## src/rtl/rst_seq_pkg.sv

```systemverilog
// ============================================================================
//  Module      : rst_seq_pkg
//  Description : Shared definitions for the multi-channel reset sequencer.
//                Contains the sequencer state encoding, the width of the
//                SEQ_STATE debug port, and a clog2 helper used to size the
//                channel index.
//  Revision    : 1.0 - initial release
// ============================================================================
`default_nettype none

package rst_seq_pkg;

    // Width of the SEQ_STATE debug port and of the state register
    localparam int unsigned SEQ_STATE_W = 2;

    // Sequencer states; the encoding is visible on SEQ_STATE
    typedef enum logic [SEQ_STATE_W-1:0] {
        HOLD      = 2'd0,
        WAIT_LOCK = 2'd1,
        RELEASE   = 2'd2,
        RUN       = 2'd3
    } seq_state_e;

    // Ceiling log2 that never returns less than 1, so a single-channel
    // build still gets a legal one-bit index.
    function automatic int unsigned clog2_min1(input int unsigned n);
        int unsigned w;
        w = 1;
        while ((64'd1 << w) < 64'(n)) begin
            w = w + 1;
        end
        return w;
    endfunction

endpackage

`default_nettype wire

```

## src/rtl/rst_sync2.sv

```systemverilog
// ============================================================================
//  Module      : rst_sync2
//  Description : Two-flop synchroniser for a single asynchronous level.
//                Both flops clear to 0 on the asynchronous reset.
//  Ports       : clk  - destination clock
//                rst  - asynchronous active-high reset
//                i_d  - asynchronous input level
//                o_q  - synchronised output (2 clk latency)
//  Revision    : 1.0 - initial release
// ============================================================================
`default_nettype none

module rst_sync2 (
    input  logic clk,
    input  logic rst,
    input  logic i_d,
    output logic o_q
);

    logic r_meta;
    logic r_sync;

    always_ff @(posedge clk or posedge rst) begin
        if (rst) begin
            r_meta <= 1'b0;
            r_sync <= 1'b0;
        end else begin
            r_meta <= i_d;
            r_sync <= r_meta;
        end
    end

    assign o_q = r_sync;

endmodule

`default_nettype wire

```

## src/rtl/reset_sequencer.sv

```systemverilog
// ============================================================================
//  Module      : reset_sequencer
//  Description : Multi-channel reset sequencer. Waits for a filtered,
//                qualified PLL lock (PLL_LOCK and FAB_RESET_N, both
//                synchronised), then releases NUM_CH active-low resets in
//                order, STAGE_DELAY cycles apart, and raises INIT_DONE.
//                Supports per-channel soft resets in RUN and re-sequences
//                automatically on loss of qualified lock.
//  Macro       : RST_SEQ_WATCHDOG_EN - enables the lock watchdog that sets
//                LOCK_TIMEOUT after WDT_CYCLES cycles in WAIT_LOCK.
//  Ports       : CLK_BASE     - sole clock
//                RESET        - asynchronous active-high reset
//                PLL_LOCK     - asynchronous PLL lock (synchronised here)
//                FAB_RESET_N  - asynchronous active-low fabric reset request
//                SOFT_RESET   - per-channel soft reset, synchronous, RUN only
//                RESET_N_OUT  - sequenced active-low resets
//                INIT_DONE    - all channels released, in RUN
//                LOCK_LOST    - sticky, qualified lock lost after release began
//                LOCK_TIMEOUT - sticky watchdog flag (0 without watchdog)
//                SEQ_STATE    - current state, for debug
//  Revision    : 1.0 - initial release
// ============================================================================
`default_nettype none

module reset_sequencer
    import rst_seq_pkg::*;
#(
    parameter int unsigned NUM_CH      = 4,
    parameter int unsigned CNT_W       = 16,
    parameter int unsigned STAGE_DELAY = 256,
    parameter int unsigned LOCK_FILTER = 64,
    parameter int unsigned SOFT_HOLD   = 16,
    parameter int unsigned WDT_CYCLES  = 65535
) (
    input  logic                   CLK_BASE,
    input  logic                   RESET,
    input  logic                   PLL_LOCK,
    input  logic                   FAB_RESET_N,
    input  logic [NUM_CH-1:0]      SOFT_RESET,
    output logic [NUM_CH-1:0]      RESET_N_OUT,
    output logic                   INIT_DONE,
    output logic                   LOCK_LOST,
    output logic                   LOCK_TIMEOUT,
    output logic [SEQ_STATE_W-1:0] SEQ_STATE
);

    localparam int unsigned c_CH_W = clog2_min1(NUM_CH);

    localparam logic [SEQ_STATE_W-1:0] c_ST_HOLD      = HOLD;
    localparam logic [SEQ_STATE_W-1:0] c_ST_WAIT_LOCK = WAIT_LOCK;
    localparam logic [SEQ_STATE_W-1:0] c_ST_RELEASE   = RELEASE;
    localparam logic [SEQ_STATE_W-1:0] c_ST_RUN       = RUN;

    localparam logic [CNT_W-1:0]  c_FILT_LAST  = CNT_W'(LOCK_FILTER - 1);
    localparam logic [CNT_W-1:0]  c_STAGE_LAST = CNT_W'(STAGE_DELAY - 1);
    localparam logic [CNT_W-1:0]  c_SOFT_LAST  = CNT_W'(SOFT_HOLD);
    localparam logic [c_CH_W-1:0] c_CH_LAST    = c_CH_W'(NUM_CH - 1);
    localparam logic [NUM_CH-1:0] c_CH0_MASK   = NUM_CH'(1);
    localparam logic [63:0]       c_CNT_MAX    = (64'd1 << CNT_W) - 64'd1;

    // Reject configurations the counters cannot represent
    if ((NUM_CH < 1) || (NUM_CH > 16) || (STAGE_DELAY < 1) || (LOCK_FILTER < 1) ||
        (64'(STAGE_DELAY) > c_CNT_MAX) || (64'(LOCK_FILTER) > c_CNT_MAX) ||
        (64'(SOFT_HOLD) > c_CNT_MAX) || (64'(WDT_CYCLES) > c_CNT_MAX)) begin : g_bad_cfg
        $error("reset_sequencer: unsupported parameter combination");
    end

    // ------------------------------------------------------------------
    // Lock qualification
    // ------------------------------------------------------------------
    logic w_pll_lock_s;
    logic w_fab_rst_n_s;
    logic w_lock_q;

    rst_sync2 u_sync_pll (
        .clk (CLK_BASE),
        .rst (RESET),
        .i_d (PLL_LOCK),
        .o_q (w_pll_lock_s)
    );

    rst_sync2 u_sync_fab (
        .clk (CLK_BASE),
        .rst (RESET),
        .i_d (FAB_RESET_N),
        .o_q (w_fab_rst_n_s)
    );

    assign w_lock_q = w_pll_lock_s & w_fab_rst_n_s;

    // ------------------------------------------------------------------
    // Sequencer state
    // ------------------------------------------------------------------
    logic [SEQ_STATE_W-1:0] r_state;
    logic [CNT_W-1:0]       r_cnt;
    logic [c_CH_W-1:0]      r_ch;
    logic [NUM_CH-1:0]      r_rst_n;
    logic                   r_init_done;
    logic                   r_lock_lost;

    logic                   w_run_ok;
    logic [NUM_CH-1:0]      w_soft_fire;
    logic [NUM_CH-1:0]      w_soft_done;
    logic                   w_wdt_expire;

    // Soft resets only act while in RUN with lock held; lock loss wins.
    assign w_run_ok = (r_state == c_ST_RUN) && w_lock_q;

    // ------------------------------------------------------------------
    // Per-channel soft-reset hold counters. A channel is busy from the
    // first sampled SOFT_RESET until SOFT_HOLD+1 edges after it falls.
    // ------------------------------------------------------------------
    for (genvar i = 0; i < NUM_CH; i++) begin : g_soft
        logic [CNT_W-1:0] r_soft_cnt;
        logic             r_soft_busy;

        always_ff @(posedge CLK_BASE or posedge RESET) begin
            if (RESET) begin
                r_soft_cnt  <= '0;
                r_soft_busy <= 1'b0;
            end else if (!w_run_ok) begin
                r_soft_cnt  <= '0;
                r_soft_busy <= 1'b0;
            end else if (SOFT_RESET[i]) begin
                r_soft_cnt  <= '0;
                r_soft_busy <= 1'b1;
            end else if (r_soft_busy) begin
                if (r_soft_cnt == c_SOFT_LAST) begin
                    r_soft_cnt  <= '0;
                    r_soft_busy <= 1'b0;
                end else begin
                    r_soft_cnt <= r_soft_cnt + CNT_W'(1);
                end
            end
        end

        assign w_soft_fire[i] = w_run_ok & SOFT_RESET[i];
        assign w_soft_done[i] = w_run_ok & r_soft_busy & ~SOFT_RESET[i] &
                                (r_soft_cnt == c_SOFT_LAST);
    end

    // ------------------------------------------------------------------
    // Main FSM. r_cnt is shared: lock filter in WAIT_LOCK, stage delay
    // in RELEASE.
    // ------------------------------------------------------------------
    always_ff @(posedge CLK_BASE or posedge RESET) begin
        if (RESET) begin
            r_state     <= c_ST_HOLD;
            r_cnt       <= '0;
            r_ch        <= '0;
            r_rst_n     <= '0;
            r_init_done <= 1'b0;
            r_lock_lost <= 1'b0;
        end else begin
            case (r_state)
                c_ST_HOLD: begin
                    r_state     <= c_ST_WAIT_LOCK;
                    r_cnt       <= '0;
                    r_ch        <= '0;
                    r_rst_n     <= '0;
                    r_init_done <= 1'b0;
                end

                c_ST_WAIT_LOCK: begin
                    if (w_wdt_expire || !w_lock_q) begin
                        r_cnt <= '0;
                    end else if (r_cnt == c_FILT_LAST) begin
                        r_state <= c_ST_RELEASE;
                        r_cnt   <= '0;
                        r_ch    <= '0;
                        r_rst_n <= c_CH0_MASK;
                    end else begin
                        r_cnt <= r_cnt + CNT_W'(1);
                    end
                end

                c_ST_RELEASE: begin
                    if (!w_lock_q) begin
                        r_state     <= c_ST_WAIT_LOCK;
                        r_cnt       <= '0;
                        r_ch        <= '0;
                        r_rst_n     <= '0;
                        r_init_done <= 1'b0;
                        r_lock_lost <= 1'b1;
                    end else if (r_cnt == c_STAGE_LAST) begin
                        r_cnt <= '0;
                        if (r_ch == c_CH_LAST) begin
                            r_state     <= c_ST_RUN;
                            r_init_done <= 1'b1;
                        end else begin
                            r_ch    <= r_ch + c_CH_W'(1);
                            // Earlier channels stay released
                            r_rst_n <= r_rst_n | (c_CH0_MASK << (r_ch + c_CH_W'(1)));
                        end
                    end else begin
                        r_cnt <= r_cnt + CNT_W'(1);
                    end
                end

                c_ST_RUN: begin
                    if (!w_lock_q) begin
                        r_state     <= c_ST_WAIT_LOCK;
                        r_cnt       <= '0;
                        r_ch        <= '0;
                        r_rst_n     <= '0;
                        r_init_done <= 1'b0;
                        r_lock_lost <= 1'b1;
                    end else begin
                        // fire and done are mutually exclusive per channel
                        r_rst_n <= (r_rst_n & ~w_soft_fire) | w_soft_done;
                    end
                end

                default: begin
                    r_state <= c_ST_HOLD;
                end
            endcase
        end
    end

    // ------------------------------------------------------------------
    // Optional lock watchdog
    // ------------------------------------------------------------------
`ifdef RST_SEQ_WATCHDOG_EN
    localparam logic [CNT_W-1:0] c_WDT_LAST = CNT_W'(WDT_CYCLES - 1);

    logic [CNT_W-1:0] r_wdt_cnt;
    logic             r_lock_timeout;

    assign w_wdt_expire = (r_state == c_ST_WAIT_LOCK) && (r_wdt_cnt == c_WDT_LAST);

    always_ff @(posedge CLK_BASE or posedge RESET) begin
        if (RESET) begin
            r_wdt_cnt      <= '0;
            r_lock_timeout <= 1'b0;
        end else if (r_state != c_ST_WAIT_LOCK) begin
            r_wdt_cnt <= '0;
        end else if (w_wdt_expire) begin
            r_wdt_cnt      <= '0;
            r_lock_timeout <= 1'b1;
        end else begin
            r_wdt_cnt <= r_wdt_cnt + CNT_W'(1);
        end
    end

    assign LOCK_TIMEOUT = r_lock_timeout;
`else
    assign w_wdt_expire = 1'b0;
    assign LOCK_TIMEOUT = 1'b0;
`endif

    assign RESET_N_OUT = r_rst_n;
    assign INIT_DONE   = r_init_done;
    assign LOCK_LOST   = r_lock_lost;
    assign SEQ_STATE   = r_state;

endmodule

`default_nettype wire

```

## config.mk

```make
export PLATFORM = asap7
export DESIGN_NAME = reset_sequencer
export DESIGN_NICKNAME = d
export VERILOG_FILES = /design/src/rtl/rst_seq_pkg.sv /design/src/rtl/rst_sync2.sv /design/src/rtl/reset_sequencer.sv
export SDC_FILE = /design/constraint.sdc
export NUM_CORES = 1
export LEC_CHECK = 0
export ABC_AREA = 1
export BUFFER_PORTS_ARGS = -buffer_cell BUFx2_ASAP7_75t_R
export CORE_ASPECT_RATIO = 2
export CORE_UTILIZATION = 63
export CORNER = BC
export CTS_BUF_LIST = BUFx16f_ASAP7_75t_R
export DETAILED_ROUTE_END_ITERATION = 12
export PLACE_DENSITY_LB_ADDON = 0.08
export REMOVE_ABC_BUFFERS = 1
export SYNTH_ARGS = -nofsm -noshare
export SYNTH_HDL_FRONTEND = slang
export SYNTH_SLANG_ARGS = --single-unit
export TNS_END_PERCENT = 50
```

## constraint.sdc

```tcl
# times in ps, capacitances in fF
create_clock -name CLK_BASE -period 280 [get_ports CLK_BASE]
set_clock_uncertainty 10 [all_clocks]
set_input_delay 28 -clock CLK_BASE [delete_from_list [all_inputs] [get_ports CLK_BASE]]
set_output_delay 28 -clock CLK_BASE [all_outputs]
set_load 5 [all_outputs]
```

## Yosys cells after proc, flatten, opt, wreduce, memory -nomap -nowiden

Cells that the tools add are included.

| cells by class | value |
|---|---|
| add/subtract/negate cells | 6 |
| muxes and demuxes | 64 |
| shift-type cells | 1 |
| bitwise logic cells | 26 |
| eq/ne operators | 20 |
| reductions and logical operators | 9 |

Operators with widths:

| kind | count |
|---|---|
| $mux 16 | 21 |
| $add 16x1->16 const B | 5 |
| $eq 16x5->1 const B | 4 |
| $pmux 16 s4 | 1 |
| $mux 2 | 12 |
| $mux 4 | 6 |
| $mux 1 | 20 |
| $and 1x1->1 | 17 |
| $eq 16x6->1 const B | 1 |
| $eq 16x8->1 const B | 1 |
| $pmux 2 s4 | 2 |
| $pmux 4 s4 | 1 |
| $ne 3x2->1 const B | 4 |
| $reduce_and 5->1 | 2 |
| $ne 3x3->1 const B | 3 |
| $or 4x4->4 | 2 |
| $reduce_and 4->1 | 2 |
| $eq 2x2->1 const B | 3 |
| $ne 2x2->1 const B | 3 |
| $not 1->1 | 5 |
| $and 4x4->4 | 1 |
| $not 4->4 | 1 |
| $shl 1x2->4 const A | 1 |
| $pmux 1 s3 | 1 |
| 7 further kinds | 7 |

| word-level totals | value |
|---|---|
| input port bits | 8 |
| output and inout bits | 9 |
| flip-flop bits (word level) | 98 |

## Logic depth before layout (Yosys ltp)

Gate-level depths: netlist of the first run.

| depth | value |
|---|---|
| depth after elaboration | 8 |
| gate-level depth with buffers | 10 |
| gate-level depth less buffers | 10 |

## Modules after synthesis

A second synthesis of the first run with hierarchy kept.

| unflattened totals | value |
|---|---|
| cell total of the unflattened synthesis | 714 |
| area total of the unflattened synthesis | 94.639 um^2 |

By module, submodules not included:

| module | area an instance (um^2) | times used | cells an instance |
|---|---|---|---|
| reset_sequencer | 92.598 | 1 | 702 |
| rst_sync2 | 1.021 | 2 | 6 |

## Worst setup path after synthesis of the first run

Ideal clock, no wire load.

| path | value |
|---|---|
| kind | flip-flop to flip-flop |
| from | reg r_state[1] (netlist: SEQ_STATE[1]) |
| to | reg g_soft[3].r_soft_cnt[7] |
| setup time | 14.9 ps |
| cell stages (with the launch flop) | 10 |
| setup slack | 56.6 ps |
| data arrival time | 198.6 ps |
| path buffers | 0 |
| path through | DFFASRHQNx1 NOR2x2 NAND2x2 NOR2x2 NAND2x2 NAND2x2 INVx3 NAND2x1 NAND2x1 AND3x1 |

| on the way | value |
|---|---|
| cells in the longest elaborated chain, start to end | 3 |
| elaborated cells on any way between the ends | 4 |
| those cells by class | eq/ne (2); mux (1); reduce/logical (1) |

RTL lines:

| element | line | RTL |
|---|---|---|
| start: declaration | reset_sequencer.sv:94 | `logic [SEQ_STATE_W-1:0] r_state;` |
| start signal: assignment | reset_sequencer.sv:148 | `r_state <= c_ST_HOLD;` |
| start signal: assignment | reset_sequencer.sv:157 | `r_state <= c_ST_WAIT_LOCK;` |
| start signal: assignment | reset_sequencer.sv:168 | `r_state <= c_ST_RELEASE;` |
| $eq 2x2->1 (*) | reset_sequencer.sv:107 | `assign w_run_ok = (r_state == c_ST_RUN) && w_lock_q;` |
| $logic_and 1x1->1 (*) | reset_sequencer.sv:107 |  |
| $ne 3x2->1 (no source line) or $mux 16 (tied branches) | - |  |
| end signal: assignment | reset_sequencer.sv:132 | `r_soft_cnt <= r_soft_cnt + CNT_W'(1);` |
| end: declaration | reset_sequencer.sv:114 | `logic [CNT_W-1:0] r_soft_cnt;` |

Every way passes the cells marked *; elsewhere a longest branch is shown, timed or not.
A chain may end at the register's enable or synchronous reset.

## Final worst setup path of the first run

| path | value |
|---|---|
| from | reg r_state[1] (netlist: SEQ_STATE[1]) |
| to | reg g_soft[3].r_soft_cnt[8] |

The elaborated chain is that of the path after synthesis.

==> results by group, run 1 <==
Global route
  • First-pass GRT wire length: 2.61 mm
  • Largest net degree at the start of global routing: 80
  • Gr usage total: 10.0%
  • Vias in the first global route: 5,894
  • Total grt overflow: 0

Clock tree
  • Clock Tree Buf Depth: 2
  • Clk pin slew, worst setup/hold paths: 10 ps
  • CTS root buf: BUFx16f
  • TritonCTS clock tree: done
  • Setup Buffers After CTS: 0
  • # H-tree levels: 3
  • CTS Buf Count: 9
  • Worst-Skew Late Latency: 40 ps
  • Sinks on Clock Net: 98

Detailed routing
  • Drt drc: 0
  • Final wirelength: 1.57 mm
  • Post-DRT Antenna Nets: 0
  • Routed len/inst: 1.68 um
  • DR vias: 5,928
  • Initial drt markers: 64
  • Drt pass-1 iters: 4
  • Vias per cell: 6.32

Worst setup path
  • Reg-to-Reg End: g_soft[3].r_soft_cnt[8]$_DFFE_PP0P_
  • Peak fanout along the critical path: 13
  • Worst Path Arrival: 271 ps
  • Worst R2R Path Depth: 10
  • Startpoint types: register
  • CP Class: reg2reg
  • CP endpoint kind: register
  • Worst Path Required: 294 ps
  • FF-to-FF Start: SEQ_STATE[1]$_DFFE_PP0P_
  • R2r setup slk: 23 ps

Power
  • Worst VDD drop: 5030 uV
  • Cell Pwr Density: 8480 nW/um2
  • Leakage power: 0.0513 uW

Synthesis
  • Synth top area cells: DFFASRHQNx1 41%, NAND2x1 11%, NOR2x1 8.3%
  • Synth Register Bits: 98
  • Synth warn: 1
  • Cells after synthesis: 685
  • Synth cell types: 31
  • Avg Cell Area, Syn: 0.134 um2
  • Post-synth top area cell: DFFASRHQNx1
  • Yosys top cell area share: 40.5%
  • Post-synthesis instance area: 91.7 um2
  • Fraction of the yosys area taken by sequential cells: 40.5%

Timing
  • Fin. Hold Viols: 0
  • Worst hold slack: 3.64 ps
  • Final setup fails: 0
  • Crit share post-route: 91.9%
  • Final Worst Setup Slack: 22.7 ps
  • Max-slew headroom: 53.0%
  • RSZ-0062 raised after global routing: no
  • Min Tclk post-route: 257 ps
  • Final slew viol count: 0
  • F_max: 3890 MHz
  • Worst-Margin Slew: 150 ps

Hold path
  • Hold WC Path Type: in2reg
  • Hold Path Depth: 3
  • Hold Crit Start: SOFT_RESET[1]
  • Min-Delay Endpoint: g_soft[1].r_soft_cnt[8]$_DFFE_PP0P_

Floorplanning
  • Io pins: 17
  • Die W: 10.5 um
  • Num rows: 62
  • Die area: 201 um2
  • Core area: 142 um2
  • Starting Density: 64.6%
  • DIE HEIGHT: 19.1 um

Layout
  • Share of layout cells above drive strength 1: 18.4%
  • Non-filler cells, final: 938
  • Layout fillers: 759
  • Net count, final: 817
  • Finished Cell Area: 104 um2
  • Area delta synth->final: 13.7%
  • N_diodes: 0

Flow run
  • Max cap viols: 0

Placement
  • IO Port Bufs: 15
  • Cell count after placement: 913
  • Post-detail-place hpwl: 1.22 mm
  • Routability cong.: 0.545
  • Placed Area: 100 um2
  • Pre-CTS WS: 28.8 ps

Run status
  • Outcome: finished clean
## logic make-up after synthesis
kind of cell | after synthesis | share of synthesized area (%)
AO/OA/AOI/OAI | 123 | 15.1
XOR/XNOR | 15 | 2.62
buffers and inverters | 104 | 5.55
flip-flops | 98 | 40.5
other | 2 | 0.0954
AND/OR/NAND/NOR | 343 | 36.1
## cells in the final DEF (no fill, tap or decap), drive strengths merged, types with 2 or more instances in the layout
cell	synthesis	final
AND2	44	44
AND3	32	32
AND4	10	10
AO21	21	21
AOI21	25	25
BUF	13	38
DFFASRHQN	98	98
INV	91	98
NAND2	117	117
NAND3	18	18
NOR2	95	95
NOR3	7	7
OA21	17	17
OAI21	47	47
OAI22	12	12
OR2	8	8
OR3	2	2
OR4	8	8
OR5	2	2
TIEHI	1	98
XOR2	14	14
## cell usage after synthesis (all sizes together)
cell type / count
NAND2: 117
DFFASRHQN: 98
NOR2: 95
INV: 91
OAI21: 47
AND2: 44
AND3: 32
AOI21: 25
AO21: 21
NAND3: 18
OA21: 17
XOR2: 14
BUF: 13
OAI22: 12
AND4: 10
OR2: 8
OR4: 8
NOR3: 7
OR3: 2
OR5: 2
AOI211: 1
TIEHI: 1
TIELO: 1
XNOR2: 1
## repair_timing
item / CTS / global route
endpoints found under the hold margin: 18 / 0
hold buffers: 9 / 0
resized for setup: 0 / 0
## critical path: stages, from the launching register on
cell	delay, ps
DFFASRHQNx1	54
NOR2x2	16
NAND2x2	32
NOR2x2	26
NAND2x2	21
NAND2x2	19
INVx3	15
NAND2x2	14
NAND2x1	12
NAND2x1	9
NOR2x1	9
## stage by stage
step	total power [uW]	setup TNS, ps	util [%]
2_1_floorplan	354	-8.97	-
3_3_place_gp	362	0	70.6
3_5_place_dp	363	0	70.6
4_1_cts	886	0	73.5
5_1_grt	903	0	73.5
6_report	884	0	73.5
## worst max-delay path by stage
stage	from	to	slack, ps	depth (start not counted)
floorplan	SEQ_STATE[1]$_DFFE_PP0P_	g_soft[2].r_soft_cnt[12]$_DFFE_PP0P_	-6	8
global placement	SEQ_STATE[1]$_DFFE_PP0P_	g_soft[3].r_soft_cnt[8]$_DFFE_PP0P_	32	10
detailed placement	SEQ_STATE[1]$_DFFE_PP0P_	g_soft[3].r_soft_cnt[8]$_DFFE_PP0P_	29	10
CTS	SEQ_STATE[1]$_DFFE_PP0P_	g_soft[3].r_soft_cnt[8]$_DFFE_PP0P_	27	10
global route	SEQ_STATE[1]$_DFFE_PP0P_	g_soft[3].r_soft_cnt[8]$_DFFE_PP0P_	12	10
finish	SEQ_STATE[1]$_DFFE_PP0P_	g_soft[3].r_soft_cnt[8]$_DFFE_PP0P_	23	10
## area by class of cell
| type | instances | area [um2] | share of cell area, % |
|---|---|---|---|
| clock buffers | 9 | 2.89 | 2.77 |
| clock inverters | 7 | 0.539 | 0.517 |
| inverters | 91 | 4.08 | 3.92 |
| multi-input cells | 481 | 49.4 | 47.4 |
| flip-flops and latches | 98 | 37.1 | 35.6 |
| well taps | 124 | 3.62 | 3.47 |
| tie cells | 99 | 4.33 | 4.15 |
| repair buffers | 29 | 2.25 | 2.15 |
## sequential cells by signal, indices dropped and copies added, names as in the netlist
register            cells
u_sync_pll.r_meta       1
INIT_DONE               1
r_cnt                  16
SEQ_STATE               2
RESET_N_OUT             4
g_soft.r_soft_busy      4
g_soft.r_soft_cnt      64
r_ch                    2
u_sync_fab.o_q          1
u_sync_pll.o_q          1
u_sync_fab.r_meta       1
LOCK_LOST               1
## metal layers
layer | global-route usage [%] | wire length, um
M7 | 0 | 0
M6 | 0 | 0
M5 | 3.07 | 37
M4 | 1.32 | 75
M3 | 25.2 | 970
M2 | 18.1 | 489
## report_power, final
group | total, uW | switching, uW | leakage [uW] | internal [uW]
Clock | 523 | 219 | 0.00331 | 304
Combinational | 52.5 | 37.4 | 0.0381 | 15.0
Sequential | 308 | 7.16 | 0.00985 | 301
Total | 884 | 264 | 0.0513 | 620
Note: power is estimated with default switching activity, not from simulation.
==> run 2: changes to the inputs <==
==> constraint.sdc (replaced) <==
# times in ps, capacitances in fF
create_clock -name CLK_BASE -period 280 [get_ports CLK_BASE]
set_clock_uncertainty 10 [all_clocks]
set_input_delay 42 -clock CLK_BASE [delete_from_list [all_inputs] [get_ports CLK_BASE]]
set_output_delay 42 -clock CLK_BASE [all_outputs]
set_load 5 [all_outputs]
==> run 2 against run 1 <==
Compared with the run above:
- maximum frequency decreased by 0.82%
- first-iteration DRC count increased by 39%
- flip-flop and latch count unchanged
- critical path depth decreased by 1
- die area unchanged
- via count decreased by 1.9%
- power increased by 2.6%
- combinational power decreased by 4.4%
- critical path type unchanged
- largest power group unchanged
- global-route usage decreased by 0.20 points
- sequential share of layout area decreased by 0.089 points
==> results by group, run 2 (same netlist as run 1, synthesis figures left out) <==
Floorplanning
  • DIE HEIGHT: 19.1 um (unchanged)
  • Die W: 10.5 um (unchanged)
  • Starting Density: 64.6% (unchanged)
  • Io pins: 17 (unchanged)
  • Core area: 142 um2 (unchanged)
  • Num rows: 62 (unchanged)
  • Die area: 201 um2 (unchanged)

Detailed routing
  • Vias per cell: 6.24 (-1.3%)
  • DR vias: 5,818 (-1.9%)
  • Final wirelength: 1.54 mm (-1.9%)
  • M4 WL: 73 um (-2.7%)
  • M2 WL: 483 um (-1.2%)
  • Drt drc: 0 (unchanged)
  • M3 wire len: 951 um (-2.0%)
  • Drt pass-1 iters: 4 (unchanged)
  • Post-DRT Antenna Nets: 0 (unchanged)
  • Routed len/inst: 1.65 um (-1.4%)
  • Initial drt markers: 89 (+39%)

Worst setup path
  • FF-to-FF Start: SEQ_STATE[1]$_DFFE_PP0P_
  • Worst Path Required: 295 ps (about the same)
  • Reg-to-Reg End: g_soft[3].r_soft_cnt[7]$_DFFE_PP0P_
  • Peak fanout along the critical path: 14 (+1)
  • CP Class: reg2reg
  • CP startpoint: SEQ_STATE[1]$_DFFE_PP0P_
  • R2r setup slk: 21 ps (-2 ps)
  • Worst Path Arrival: 274 ps (+3 ps)
  • Worst setup path endpoint: g_soft[3].r_soft_cnt[7]$_DFFE_PP0P_
  • Worst R2R Path Depth: 9 (-1)
  • Startpoint types: register
  • CP endpoint kind: register

Layout
  • N_diodes: 0 (unchanged)
  • Non-filler cells, final: 933 (-0.53%)
  • Commonest cells after routing, fill and taps aside: 111 x NAND2x1, 98 x DFFASRHQNx1, 98 x TIEHIx1
  • Commonest non-fill, non-tap cell in the layout: NAND2x1
  • Most flop-heavy register: g_soft.r_soft_cnt
  • Max reg flops: 64 (unchanged)
  • Biggest registers after layout: g_soft.r_soft_cnt (64), r_cnt (16)
  • Area delta synth->final: 13.9%
  • Share of layout cells above drive strength 1: 17.9% (-0.50 points)
  • Net count, final: 812 (-0.61%)

Timing
  • RSZ-0062 raised after global routing: no
  • Final setup fails: 0 (unchanged)
  • Crit share post-route: 92.7% (+0.76 points)
  • Worst hold slack: 3.57 ps (-0.0729 ps)
  • F_max: 3850 MHz (-0.82%)
  • Final Worst Setup Slack: 20.5 ps (-2.14 ps)
  • Final slew viol count: 0 (unchanged)
  • Min Tclk post-route: 259 ps (+2.14 ps)
  • Fin. Hold Viols: 0 (unchanged)
  • Worst-Margin Slew: 111 ps (-39.5 ps)
  • Max-slew headroom: 65.3% (+12 points)
  • TNS Setup: 0 ps (unchanged)

Power
  • Cell Pwr Density: 8670 nW/um2 (+2.3%)
  • Worst VDD drop: 5130 uV (+2.0%)
  • Leakage power: 0.0514 uW (+0.24%)

Placement
  • IO Port Bufs: 15 (unchanged)
  • Routability cong.: 0.547 (+0.50%)
  • Post-detail-place hpwl: 1.22 mm (-0.27%)
  • Pre-CTS WS: 23.7 ps (-5.09 ps)
  • Cell count after placement: 915 (+0.22%)

Clock tree
  • Clk pin slew, worst setup/hold paths: 11 ps (about the same)
  • Worst-Skew Late Latency: 40 ps (about the same)
  • Clock Tree Buf Depth: 2 (unchanged)
  • Setup Buffers After CTS: 0 (unchanged)
  • CTS Buf Count: 9 (unchanged)
  • CTS root buf: BUFx16f
  • Sinks on Clock Net: 98 (unchanged)
  • # H-tree levels: 3 (unchanged)
  • TritonCTS clock tree: done

Flow run
  • Max cap viols: 0 (unchanged)

Global route
  • Gr usage total: 9.81% (-0.20 points)
  • Total grt overflow: 0 (unchanged)
  • Largest net degree at the start of global routing: 34 (-57%)
  • Vias in the first global route: 5,796 (-1.7%)
  • First-pass GRT wire length: 2.58 mm (-1.5%)

Hold path
  • Hold WC Path Type: in2reg

Run status
  • Outcome: finished clean
## run 2: changes by cell type in the layout (fill, tap and decap cells not counted), sizes merged
cell     delta
BUF         -5
CKINVDC     +2
INV         -2
## run 2: how the worst min path moves through the flow
stage                                     start                           to  slack, ps  depth (start not counted)
floorplan           u_sync_fab.r_meta$_DFF_PP0_     u_sync_fab.o_q$_DFF_PP0_         21                          1
global placement    u_sync_pll.r_meta$_DFF_PP0_     u_sync_pll.o_q$_DFF_PP0_         24                          1
detailed placement  u_sync_fab.r_meta$_DFF_PP0_     u_sync_fab.o_q$_DFF_PP0_         25                          1
CTS                                    PLL_LOCK  u_sync_pll.r_meta$_DFF_PP0_          2                          2
global route                           PLL_LOCK  u_sync_pll.r_meta$_DFF_PP0_          2                          2
finish                                 PLL_LOCK  u_sync_pll.r_meta$_DFF_PP0_          4                          2
## run 2: metal layers
metal  up-vias  global-route usage [%]  share of wire (%)
M7           -                       0                  0
M6           0                       0                  0
M5           0                    2.79                2.1
M4          28                    1.34                4.7
M3         200                    24.6                 62
M2        3263                    17.9                 31
M1        2327                       -                  -
## run 2: critical path: stages, from the launching register on
cell and delay [ps]:
DFFASRHQNx1 54, NOR2x2 16, NAND2x2 36, NOR2x2 27
NAND2x2 21, NAND2x2 18, INVx3 15, NAND2x1 14
NAND2x1 10, AND3x1 18
## run 2: through the flow
| stage | total power, uW | cell area, um2 | utilization [%] |
|---|---|---|---|
| 2_1_floorplan | 354 | 94.9 | - |
| 3_3_place_gp | 363 | 100 | 70.7 |
| 3_5_place_dp | 364 | 100 | 70.7 |
| 4_1_cts | 909 | 105 | 73.6 |
| 5_1_grt | 929 | 105 | 73.6 |
| 6_report | 907 | 105 | 73.6 |
## run 2: layout make-up
cell class,instances,area (um2)
multi-input cells,481,49.4
fillers,757,37.4
flip-flops and latches,98,37.1
tie cells,99,4.33
inverters,91,4.08
well taps,124,3.62
clock buffers,9,2.89
repair buffers,24,1.91
clock inverters,7,1.14
## run 2: repair_timing
action                                 4_1_cts  5_1_grt
hold buffers                                 2        0
endpoints found under the hold margin        2        0
gates resized for setup                      0        0
## run 2: report_power, final
group          switching, uW  total [uW]  internal, uW  leakage (uW)
Sequential              7.05         308           301       0.00985
Combinational           36.3        50.2          13.8        0.0380
Clock                    237         549           312       0.00351
Total                    280         907           626        0.0514
